`src/rtl/record_mode_if.sv`:
```
// Decoded key-hit bus from the hit decoder into the song capture engine.
// Every control line is a single-cycle pulse; the receiver never pushes back.
interface record_mode_if;
   logic       hit_valid;
   logic [2:0] hit_octave;
   logic [2:0] hit_note;
   logic [2:0] hit_length;
   logic       undo;
   logic       stop;

   modport master (
      output hit_valid, hit_octave, hit_note, hit_length, undo, stop
   );

   modport slave (
      input  hit_valid, hit_octave, hit_note, hit_length, undo, stop
   );
endinterface

```
`src/rtl/record_mode.sv`:
```
// Song capture engine: stores key hits as {octave,note,length} track entries, writes same edge, reads one cycle later.
// Always accepts input (no backpressure); RECORD_REST_EN adds automatic rest insertion during idle beat gaps.
module record_mode #(
   parameter int         DEPTH       = 64,
   parameter int         REST_TICKS  = 8,
   parameter logic [2:0] REST_OCTAVE = 3'b100,
   localparam int        AW          = $clog2(DEPTH)
) (
   input  logic          clk,
   input  logic          rst,
   input  logic          en,
   input  logic          beat_tick,
   record_mode_if.slave  hit_if,
   input  logic [AW-1:0] rd_addr,
   output logic [2:0]    rd_octave,
   output logic [2:0]    rd_note,
   output logic [2:0]    rd_length,
   output logic [AW:0]   track,
   output logic [1:0]    state,
   output logic          full
);

   typedef enum logic [1:0] {
      S_IDLE   = 2'b00,
      S_ARMED  = 2'b01,
      S_RECORD = 2'b10,
      S_DONE   = 2'b11
   } state_t;

   localparam logic [AW:0] ONE_T   = (AW+1)'(1);
   localparam logic [AW:0] DEPTH_T = (AW+1)'(DEPTH);
   localparam logic [AW:0] LAST_T  = DEPTH_T - ONE_T;

   state_t      cur_st;
   state_t      nxt_st;
   logic [8:0]  mem [DEPTH];
   logic [8:0]  rd_q;
   logic [AW:0] track_q;
   logic [AW:0] track_nxt;
   logic        wr_en;
   logic [8:0]  wr_dat;
   logic        gap_clr;
   logic        hit_ok;
   logic        at_last;
   logic        rest_fire;
   logic [8:0]  rest_dat;

   // Note 0 is reserved for rests, so such a hit carries no information.
   assign hit_ok   = hit_if.hit_valid && (hit_if.hit_note != 3'd0);
   assign at_last  = (track_q == LAST_T);
   assign rest_dat = {REST_OCTAVE, 3'd0, 3'd1};

   always_ff @(posedge clk or posedge rst) begin
      if (rst) cur_st <= S_IDLE;
      else     cur_st <= nxt_st;
   end

   always_comb begin
      nxt_st = cur_st;
      if (!en) begin
         nxt_st = S_IDLE;
      end else begin
         case (cur_st)
            S_IDLE:   nxt_st = S_ARMED;
            S_ARMED: begin
               if (hit_if.stop)  nxt_st = S_DONE;
               else if (hit_ok)  nxt_st = S_RECORD;
            end
            S_RECORD: begin
               if (hit_if.stop || ((hit_ok || rest_fire) && at_last))
                  nxt_st = S_DONE;
            end
            default:  nxt_st = cur_st;
         endcase
      end
   end

   // A hit outranks rest and undo; stop only drops the lower-priority events.
   always_comb begin
      wr_en     = 1'b0;
      wr_dat    = {hit_if.hit_octave, hit_if.hit_note, hit_if.hit_length};
      track_nxt = track_q;
      gap_clr   = 1'b0;
      if (en) begin
         case (cur_st)
            S_IDLE: track_nxt = '0;
            S_ARMED, S_RECORD: begin
               if (hit_ok) begin
                  wr_en     = 1'b1;
                  track_nxt = track_q + ONE_T;
                  gap_clr   = 1'b1;
               end else if (rest_fire) begin
                  wr_en     = 1'b1;
                  wr_dat    = rest_dat;
                  track_nxt = track_q + ONE_T;
                  gap_clr   = 1'b1;
               end else if (!hit_if.stop && (cur_st == S_RECORD) &&
                            hit_if.undo && (track_q != '0)) begin
                  track_nxt = track_q - ONE_T;
                  gap_clr   = 1'b1;
               end
            end
            default: track_nxt = track_q;
         endcase
      end
   end

`ifdef RECORD_REST_EN
   localparam logic [7:0] REST_THR = 8'(REST_TICKS - 1);

   logic [7:0] gap_q;

   always_ff @(posedge clk or posedge rst) begin
      if (rst)
         gap_q <= '0;
      else if (gap_clr)
         gap_q <= '0;
      else if (en && (cur_st == S_RECORD) && beat_tick && (gap_q != 8'hFF))
         gap_q <= gap_q + 8'd1;
   end

   // The tick that would bring the gap up to REST_TICKS emits the rest instead.
   assign rest_fire = en && (cur_st == S_RECORD) && beat_tick && !hit_if.stop &&
                      !hit_ok && (gap_q >= REST_THR);
`else
   logic unused_rest;

   assign rest_fire   = 1'b0;
   assign unused_rest = ^{REST_TICKS, gap_clr, beat_tick};
`endif

   always_ff @(posedge clk or posedge rst) begin
      if (rst) track_q <= '0;
      else     track_q <= track_nxt;
   end

   always_ff @(posedge clk) begin
      if (wr_en) mem[track_q[AW-1:0]] <= wr_dat;
   end

   always_ff @(posedge clk or posedge rst) begin
      if (rst) rd_q <= '0;
      else     rd_q <= mem[rd_addr];
   end

   assign rd_octave = rd_q[8:6];
   assign rd_note   = rd_q[5:3];
   assign rd_length = rd_q[2:0];
   assign track     = track_q;
   assign state     = cur_st;
   assign full      = (track_q == DEPTH_T);

endmodule

```
`src/flat_wrapper.sv`:
```
// flat-port wrapper written by rule: the top's interface ports become plain ports
module record_mode_flat 
#(
   parameter int         DEPTH       = 64,
   parameter int         REST_TICKS  = 8,
   parameter logic [2:0] REST_OCTAVE = 3'b100,
   localparam int        AW          = $clog2(DEPTH)
)
  (clk, rst, en, beat_tick, rd_addr, rd_octave, rd_note, rd_length, track, state, full, hit_if_hit_valid, hit_if_hit_octave, hit_if_hit_note, hit_if_hit_length, hit_if_undo, hit_if_stop);
  record_mode_if hit_if_i ();
  input  logic clk;
  input  logic rst;
  input  logic en;
  input  logic beat_tick;
  input  logic [AW-1:0] rd_addr;
  output logic [2:0] rd_octave;
  output logic [2:0] rd_note;
  output logic [2:0] rd_length;
  output logic [AW:0] track;
  output logic [1:0] state;
  output logic full;
  input wire logic [$bits(hit_if_i.hit_valid)-1:0] hit_if_hit_valid;
  input wire logic [$bits(hit_if_i.hit_octave)-1:0] hit_if_hit_octave;
  input wire logic [$bits(hit_if_i.hit_note)-1:0] hit_if_hit_note;
  input wire logic [$bits(hit_if_i.hit_length)-1:0] hit_if_hit_length;
  input wire logic [$bits(hit_if_i.undo)-1:0] hit_if_undo;
  input wire logic [$bits(hit_if_i.stop)-1:0] hit_if_stop;
  assign hit_if_i.hit_valid = hit_if_hit_valid;
  assign hit_if_i.hit_octave = hit_if_hit_octave;
  assign hit_if_i.hit_note = hit_if_hit_note;
  assign hit_if_i.hit_length = hit_if_hit_length;
  assign hit_if_i.undo = hit_if_undo;
  assign hit_if_i.stop = hit_if_stop;
  record_mode #(.DEPTH(DEPTH), .REST_TICKS(REST_TICKS), .REST_OCTAVE(REST_OCTAVE)) u_core (.clk(clk), .rst(rst), .en(en), .beat_tick(beat_tick), .hit_if(hit_if_i), .rd_addr(rd_addr), .rd_octave(rd_octave), .rd_note(rd_note), .rd_length(rd_length), .track(track), .state(state), .full(full));
endmodule
```
`config.mk`:
```
export PLATFORM = ihp-sg13g2
export DESIGN_NAME = record_mode_flat
export DESIGN_NICKNAME = d
export VERILOG_FILES = /design/src/rtl/record_mode_if.sv /design/src/rtl/record_mode.sv /design/src/flat_wrapper.sv
export SDC_FILE = /design/constraint.sdc
export NUM_CORES = 1
export LEC_CHECK = 0
export BUFFER_PORTS_ARGS = -buffer_cell sg13g2_buf_2
export CORE_ASPECT_RATIO = 1.5
export CORE_MARGIN = 20
export CORE_UTILIZATION = 59
export CTS_BUF_LIST = sg13g2_buf_8
export DETAILED_ROUTE_END_ITERATION = 8
export MAX_ROUTING_LAYER = Metal4
export PLACE_DENSITY = 0.79
export RECOVER_POWER = 25
export SYNTH_ARGS = -nofsm -noshare
export SYNTH_HDL_FRONTEND = slang
export SYNTH_SLANG_ARGS = --single-unit
```
`constraint.sdc`:
```
create_clock -name clk -period 1.7 [get_ports clk]
set_input_delay 0.255 -clock clk [delete_from_list [all_inputs] [get_ports clk]]
set_output_delay 0.255 -clock clk [all_outputs]
set_load 0.005 [all_outputs]
```
==> results of run 1 <==
worst reg2reg max path: stages, from the launching register on:
cell	delay, ps
dfrbpq_1	190
xor2_1	180
buf_1	120
nand2_2	70
nor3_2	180
nand3_1	180
buf_8	150
nor2_2	120
buf_1	140
mux2_1	180
through the flow:
stage	power, W	std cells	setup TNS, ps
finish	0.03281	2711	0
global route	0.03367	2711	-226.1
CTS	0.03279	2708	0
global placement	0.02513	2610	0
floorplan	0.02421	2462	0
detailed placement	0.02529	2610	-218.0
path summary, 6_finish.rpt:
kind                              startpoint                 to  cells after the start
max                          u_core.state[0]  u_core.mem[28][7]                      9
max in group asynchronous                rst     u_core.rd_q[2]                      3
min                                       en    u_core.state[0]                      2
min reg2reg                u_core.mem[21][8]  u_core.mem[21][8]                      1
min in group asynchronous                rst    u_core.track[3]                      2
max reg2reg                  u_core.state[0]  u_core.mem[28][7]                      9
final cells by class:
class / instances / area share
clock buffer: 97 / 0.03881
clock inverter: 1 / 0.0003078
inverter: 14 / 0.001293
multi-input combinational: 1061 / 0.3267
sequential: 594 / 0.4937
tie: 576 / 0.07092
timing repair buffer: 368 / 0.06827
cells by family after synthesis:
logic type	share of synthesized area
compound gates	0.02243
xor+xnor	0.0008559
buf+inv	0.04911
flops	0.5719
mux	0.3171
other cells	0.0001426
simple gates	0.03841
synth_stat cells (all sizes together) (2+ instances only):
library cell | count | area share
nand4 | 4 | 0.00086
xnor2 | 2 | 0.00057
nand3 | 11 | 0.0020
nand3b | 3 | 0.00075
and2 | 24 | 0.0043
or2 | 3 | 0.00053
mux4 | 142 | 0.11
nor4 | 3 | 0.00064
inv | 14 | 0.0015
mux2 | 591 | 0.21
a21o | 4 | 0.0010
nand2b | 26 | 0.0047
o21ai | 19 | 0.0034
a221oi | 8 | 0.0023
or3 | 3 | 0.00075
or4 | 2 | 0.00057
a22oi | 48 | 0.010
nor2 | 61 | 0.011
nand2 | 46 | 0.0066
dfrbpq | 594 | 0.57
buf | 217 | 0.048
a21oi | 31 | 0.0055
nor2b | 14 | 0.0025
nor3 | 14 | 0.0029
what timing repair did:
item,4_1_cts,5_1_grt
setup endpoints to repair,1,7
setup buffers,0,3
gates resized for setup,2,2
pin swaps,0,1
gates cloned,0,0
state kept, by name, summed over array words and instances, names as in the netlist:
signal / count
u_core.mem: 576
u_core.rd_q: 9
u_core.state: 2
u_core.track: 7
power by group:
part           internal [W]  switching, W
Combinational       0.00181       0.00145
Clock               0.00421       0.00344
Sequential           0.0213      0.000635
Total                0.0273       0.00553
layer usage:
| layer | up-vias | GRT usage | share of wire |
|---|---|---|---|
| Metal4 | 0 | 0.005337 | 0.049 |
| Metal5 | - | - | 0 |
| Metal2 | 8191 | 0.3035 | 0.56 |
| Metal1 | 8586 | - | - |
| Metal3 | 493 | 0.1644 | 0.39 |
==> impl_metrics.yaml, run 1 <==
timing:
  tightest_slew_ps: 454.4
  holdWs_ps: 85.83
  fanout_violations: 1
  layout_setup_ws_ps: 60.80
  layout_min_cycle_time_ps: 1639
  slew_headroom: 0.8188
  slew_violations: 0
  setup_viol: 0
  fin_crit_sh: 0.9642
  finClkSkew_ps: 14.76
  hold_viol_final: 0
  clock.fmax_mhz: 610.1
floorplanning:
  io_pins: 41
  nWellTaps: 0
  coreArea_um2: 85110
  start_util: 0.5978
  dieHeight_um: 399.7
  die_w_um: 279.8
  dieArea_um2: 111800
  rows: 94
finish:
  final_common_cell: "dfrbpq_1"
  nNetsFinal: 2729
  register_area_um2: 29100
  fin_util: 0.6926
  drive_above_1_share: 0.1048
  syn_to_final_growth_pct: 15.86
  multiInputGateArea_um2: 19260
  fill_cells: 3538
  layout_common_cells: "dfrbpq_1 (593), mux2_1 (591), tiehi (576)"
  stdcell_area_um2: 58950
  diodes: 0
hold_path:
  hold_class: "input port to register"
clocking:
  cts_tree: "done"
  cts-hold-fix-buffers: 0
  root_buffer: "buf_8"
  htreeDepth: 4
  insertion_delay_ps: 360
  cts_inserted_buffers: 92
  cts.sink_count: 594
  clockBufferDepth: 3
  clk_pin_slew_ps: 30
global_route:
  grt_overflow_total: 0
  grt_max_degree: 17
  grt_util_all_layers: 0.1582
  antenna_found_initial: 0
  grt_pass1_wl_mm: 146.5
  grt_pass1_vias: 18438
status:
  violations: "fanout limit"
  status: "finished with violations"
detailed_routing:
  dr_wl_metal4_mm: 4.779
  first_pass_iters: 8
  wl_per_cell_um: 36.19
  vias: 17270
  route.detailed.drc: 0
  finalWirelength_mm: 98.11
  viasPerCell: 6.370
  ant_nets: 0
  wl_metal2_mm: 54.76
  dr_wl_metal3_mm: 38.57
  drt-initial-drc-count: 1046
worst_setup_path:
  path_cells: "xor2_1 > buf_1 > nand2_2 > nor3_2 > nand3_1 > buf_8 > nor2_2 > buf_1 > mux2_1"
  worst_ep_required_time_ps: 1940
  r2r_slack_ps: 60
  cp.arrival_ps: 1880
  endpoint_kind: "register"
  crit_path_start_kind: "register"
  slowest_stage: "dfrbpq_1"
  path_class: "register to register"
  crit_family: "simple AND/OR/NAND/NOR gates"
  cp_common_cell: "buf_1"
  critPathMaxFanout: 8
  cp.buffers_inverters: 3
  max_stage_delay_ps: 190
placement:
  postPlaceCellArea_um2: 56740
  port_buffers: 39
  place_congestion: 0.6098
  dp_slack_ps: -40.82
  dp_hpwl_mm: 75.33
yosys:
  synth.cell_area_um2: 50880
  synthFlopType: "dfrbpq_1"
  yosysWarnings: 1
  ys_ff_latch: 594
  yosysUniqueCellTypes: 34
  postSynthCellCount: 1887
  avgSynthCellArea_um2: 26.96
  synth_seq_area_share: 0.5719
power:
  peakVddDrop_mv: 6.489
  pwr_density_cell_nw_per_um2: 556.6
  p_leak_nw: 2037
run:
  maxCapViolations: 0
No activity file was read; power rests on OpenSTA's default activity.
==> run 2: changes to the inputs <==
BUFFER_PORTS_ARGS = -buffer_cell sg13g2_buf_4   (was -buffer_cell sg13g2_buf_2)
==> run 2 against run 1 <==
Against the previous run:
- the flow still finishes with violations (fanout limit)
- final cell count grew 0.18%
- non-clock buffer count grew 4
- critical path depth is the same
- wire length shrank 0.46%
- highest routed layer unchanged
==> impl_metrics.yaml, run 2 (synthesis results as in run 1) <==
worst_setup_path:
  endpoint_kind: "register"
  crit_path_start_kind: "input port"
  path_class: "input port to register"
  worst_ep_required_time_ps: 1920
  critPathMaxFanout: 8
  cp.arrival_ps: 1830
timing:
  tightest_slew_ps: 422.8
  hold_viol_final: 0
  setup_viol: 0
  finClkSkew_ps: 9.759
  tns_ps: 0
  slew_violations: 0
  slew_headroom: 0.8314
  layout_min_cycle_time_ps: 1609
  fanout_violations: 1
  clock.fmax_mhz: 621.4
  fin_crit_sh: 0.9466
detailed_routing:
  viasPerCell: 6.395
  drt-initial-drc-count: 1072
  wl_per_cell_um: 35.95
  first_pass_iters: 5
  vias: 17369
  ant_nets: 0
  route.detailed.drc: 0
  finalWirelength_mm: 97.65
placement:
  place_inst: 2614
  port_buffers: 39
  dp_hpwl_mm: 75.00
  place_congestion: 0.5887
power:
  peakVddDrop_mv: 6.041
  p_leak_nw: 2024
  pwr_density_cell_nw_per_um2: 555.7
global_route:
  antenna_found_initial: 1
  grt_overflow_total: 0
  grt_util_all_layers: 0.1575
  grt_pass1_vias: 18538
  grt_pass1_wl_mm: 146.5
  grt_max_degree: 17
clocking:
  cts_tree: "done"
  cts-hold-fix-buffers: 0
  root_buffer: "buf_8"
  clk_pin_slew_ps: 30
  insertion_delay_ps: 360
  cts_inserted_buffers: 92
  clockBufferDepth: 3
  htreeDepth: 4
  cts.sink_count: 594
finish:
  fill_cells: 3547
  layoutNonFillerInstCount: 2716
  register_area_um2: 29100
  multiInputGateArea_um2: 19250
  syn_to_final_growth_pct: 16.08
  largest_reg_flops: 576
  fin_util: 0.6939
  nNetsFinal: 2733
  drive_above_1_share: 0.1046
  diodes: 0
  final_common_cell: "dfrbpq_1"
  layout_common_cells: "dfrbpq_1 (594), mux2_1 (591), tiehi (576)"
status:
  status: "finished with violations"
  violations: "fanout limit"
floorplanning:
  start_util: 0.5978
  die_w_um: 279.8
  dieHeight_um: 399.7
  nWellTaps: 0
  rows: 94
  dieArea_um2: 111800
  coreArea_um2: 85110
  io_pins: 41
run:
  maxCapViolations: 0
hold_path:
  hold_class: "input port to register"
## run 2: cell count changes in the layout (fill, tap and decap cells not counted), sizes merged
cell,previous run,this run
dlygate4sd2,0,17
inv,15,16
buf,465,452
## run 2: path summary, 6_finish.rpt
check | slack [ps] | endpoint | from | cells after the start
max | 90 | u_core.rd_q[3] | rd_addr[2] | 9
min | 70 | u_core.state[0] | en | 2
max reg2reg | 90 | u_core.mem[4][2] | u_core.state[0] | 9
min reg2reg | 320 | u_core.mem[12][8] | u_core.mem[12][8] | 1
max in group asynchronous | 820 | u_core.rd_q[7] | rst | 3
min in group asynchronous | 510 | u_core.rd_q[0] | rst | 2
## run 2: stage by stage
stage	hold WS (ps)	cell area (µm²)	worst slack, ps	power (W)
finish	73.56	59060	90.72	0.03282
detailed placement	309.1	56780	-54.15	0.02532
global route	15.37	59060	-14.28	0.03369
global placement	307.5	56780	-50.83	0.02516
CTS	22.48	59090	11.38	0.03282
floorplan	297.9	55050	208.6	0.02421
## run 2: metal layers
layer / wire length, µm / track usage / share of wire / vias to the layer above
Metal4: 3618 / 0.002498 / 0.037 / 0
Metal2: 55940 / 0.3072 / 0.57 / 8345
Metal3: 38100 / 0.1617 / 0.39 / 426
Metal5: 0 / - / 0 / -
Metal1: - / - / - / 8598
## run 2: what timing repair did
item / in CTS / in global routing
gates resized for setup: 2 / 4
endpoints found under the hold margin: 0 / 0
setup buffers: 0 / 3
setup endpoints to repair: 1 / 17
## run 2: cell type report
type | count | share of cell area
Sequential cell | 594 | 0.4927
Multi-Input combinational cell | 1061 | 0.3259
Tie cell | 576 | 0.07078
Timing Repair Buffer | 372 | 0.07032
Clock buffer | 97 | 0.03874
Inverter | 14 | 0.001290
Clock inverter | 2 | 0.0002765
## run 2: power by group
| group | internal (W) | switching [W] |
|---|---|---|
| registers | 0.0213 | 0.000628 |
| logic | 0.00186 | 0.00143 |
| clock network | 0.00420 | 0.00344 |
| total | 0.0273 | 0.00550 |
## run 2: worst max-delay path: stages
cell     delay, ps
buf_4          150
buf_1          350
buf_8          210
buf_1          140
mux4_1         320
a22oi_1        110
nand2_1         70
o21ai_1        110
o21ai_1        100
==> run 3: changes to the inputs <==
--- a/config.mk
+++ b/config.mk
@@ -7,6 +7,6 @@
 export LEC_CHECK = 0
 export BUFFER_PORTS_ARGS = -buffer_cell sg13g2_buf_4
-export CORE_ASPECT_RATIO = 1.5
-export CORE_MARGIN = 20
+export CORE_ASPECT_RATIO = 0.8
+export CORE_MARGIN = 25
 export CORE_UTILIZATION = 59
 export CTS_BUF_LIST = sg13g2_buf_8
==> constraint.sdc (replaced) <==
create_clock -name clk -period 1.7 [get_ports clk]
set_input_delay 0.085 -clock clk [delete_from_list [all_inputs] [get_ports clk]]
set_output_delay 0.085 -clock clk [all_outputs]
set_load 0.005 [all_outputs]
==> run 3 against run 2 <==
Against the previous run:
- worst setup slack got worse by 71 ps
- clock skew is 4.2 ps higher
- via count down 3.9%
- clock power is essentially flat
- global-route usage down 0.89 points
- critical path type unchanged
- sequential share of layout area rose by 0.30 points
- critical path depth is 2 higher
- the flow still finishes with violations (fanout limit)
- maximum frequency is 4.2% lower
- largest cell class unchanged
- critical endpoint is now u_core.mem[55][0]
- worst hold slack improved by 8.9 ps
- sequential power is essentially flat
- non-clock buffer count fell by 17
- combinational power shrank 2%
==> impl_metrics.yaml, run 3 (synthesis results as in run 1) <==
status:
  status: "finished with violations"
  violations: "fanout limit"
worst_setup_path:
  critPathMaxFanout: 8
  cp.arrival_ps: 1920
  path_class: "input port to register"
  r2r_slack_ps: 110
  worstReg2RegEnd: "u_core.mem[34][4]"
  timing.rr.start: "u_core.state[1]"
  crit_path_start_kind: "input port"
  ff2ff_path_depth: 8
  worst_ep_required_time_ps: 1940
  endpoint_kind: "register"
detailed_routing:
  first_pass_iters: 5
  drt-initial-drc-count: 757
  ant_nets: 0
  dr_wl_metal4_mm: 2.910
  wl_metal2_mm: 47.30
  viasPerCell: 6.186
  wl_per_cell_um: 36.38
  vias: 16691
  dr_wl_metal3_mm: 47.93
  finalWirelength_mm: 98.14
  route.detailed.drc: 0
  highest_layer: "Metal4"
global_route:
  grt_pass1_wl_mm: 146.0
  grt_util_all_layers: 0.1486
  grt_overflow_total: 0
  grt_pass1_vias: 18490
  antenna_found_initial: 0
  grt_max_degree: 17
finish:
  largest_reg_flops: 576
  drive_above_1_share: 0.09451
  final_common_cell: "dfrbpq_1"
  nNetsFinal: 2716
  layout_common_cells: "dfrbpq_1 (594), mux2_1 (591), tiehi (576)"
  syn_to_final_growth_pct: 15.37
  diodes: 0
power:
  pwr_density_cell_nw_per_um2: 558.7
  p_leak_nw: 2071
  peakVddDrop_mv: 13.36
clocking:
  cts_tree: "done"
  cts_inserted_buffers: 92
  clk_pin_slew_ps: 30
  htreeDepth: 4
  insertion_delay_ps: 370
  root_buffer: "buf_8"
  cts.sink_count: 594
  clockBufferDepth: 3
placement:
  place_congestion: 0.6415
  dp_hpwl_mm: 75.07
  port_buffers: 39
floorplanning:
  dieHeight_um: 312.7
  rows: 69
  io_pins: 41
  start_util: 0.5950
  coreArea_um2: 85510
  nWellTaps: 0
  dieArea_um2: 118300
  die_w_um: 378.3
timing:
  tightest_slew_ps: 568.1
  clock.fmax_mhz: 595.0
  tns_ps: 0
  fanout_violations: 1
  finClkSkew_ps: 13.96
  slew_violations: 0
  slew_headroom: 0.7734
  holdWs_ps: 82.42
  setup_viol: 0
  layout_min_cycle_time_ps: 1681
  fin_crit_sh: 0.9886
  hold_viol_final: 0
hold_path:
  whs_path_depth: 3
  hold_class: "input port to register"
  min-delay-start: "rd_addr[3]"
  holdPathEnd: "u_core.rd_q[6]"
run:
  maxCapViolations: 0
-- run 3: what timing repair did --
| item | CTS | global route |
|---|---|---|
| hold endpoints to repair | 30 | 0 |
| resized for setup | 0 | 3 |
| hold buffers | 11 | 0 |
| endpoints found under the setup margin | 0 | 51 |
| setup buffers | 0 | 1 |
-- run 3: power by group --
part	internal, W	total [W]	switching (W)
Sequential	0.0213	0.0219	0.000627
Clock	0.00421	0.00767	0.00346
Combinational	0.00182	0.00325	0.00143
-- run 3: routing by layer --
metal   up-vias  global-route usage
Metal3      343              0.1924
Metal4        0            0.005880
Metal2     7815              0.2363
Metal1     8533                   -
Metal5        -                   -
-- run 3: worst max path at each step --
| stage | start | end | slack (ps) |
|---|---|---|---|
| 2_1_floorplan | u_core.state[0] | u_core.mem[47][0] | 360 |
| 3_3_place_gp | hit_if_hit_note[1] | u_core.mem[39][1] | 50 |
| 3_5_place_dp | hit_if_hit_note[1] | u_core.mem[18][1] | 50 |
| 4_1_cts | u_core.state[0] | u_core.mem[18][2] | 50 |
| 5_1_grt | hit_if_hit_note[1] | u_core.mem[29][8] | -10 |
| 6_report | hit_if_hit_note[1] | u_core.mem[55][0] | 20 |
-- run 3: cell type report --
type	count	area (µm²)
timing repair buffer	355	3794
multi-input combinational	1061	19240
fill	3563	26810
clock buffer	97	2288
sequential	594	29100
clock inverter	1	18.14
inverter	14	76.20
tie	576	4180
-- run 3: through the flow --
step                  util  instance area [µm²]  instances  total power, W  worst slack, ps
floorplan                -                55050       2462         0.02421            356.3
global placement    0.6584                56300       2588         0.02511            47.70
detailed placement  0.6584                56300       2588         0.02526            48.92
CTS                 0.6875                58780       2697         0.03279            49.86
global route        0.6865                58700       2698         0.03368           -14.39
finish              0.6865                58700       2698         0.03279            19.31
-- run 3: critical path, cell delays in order --
cell           delay (ps)
dlygate4sd3_1         350
buf_4                 100
or3_1                 170
and2_1                140
nand4_1               140
buf_1                 150
or2_1                 130
buf_8                 110
nor2_1                110
buf_2                 210
mux2_1                210
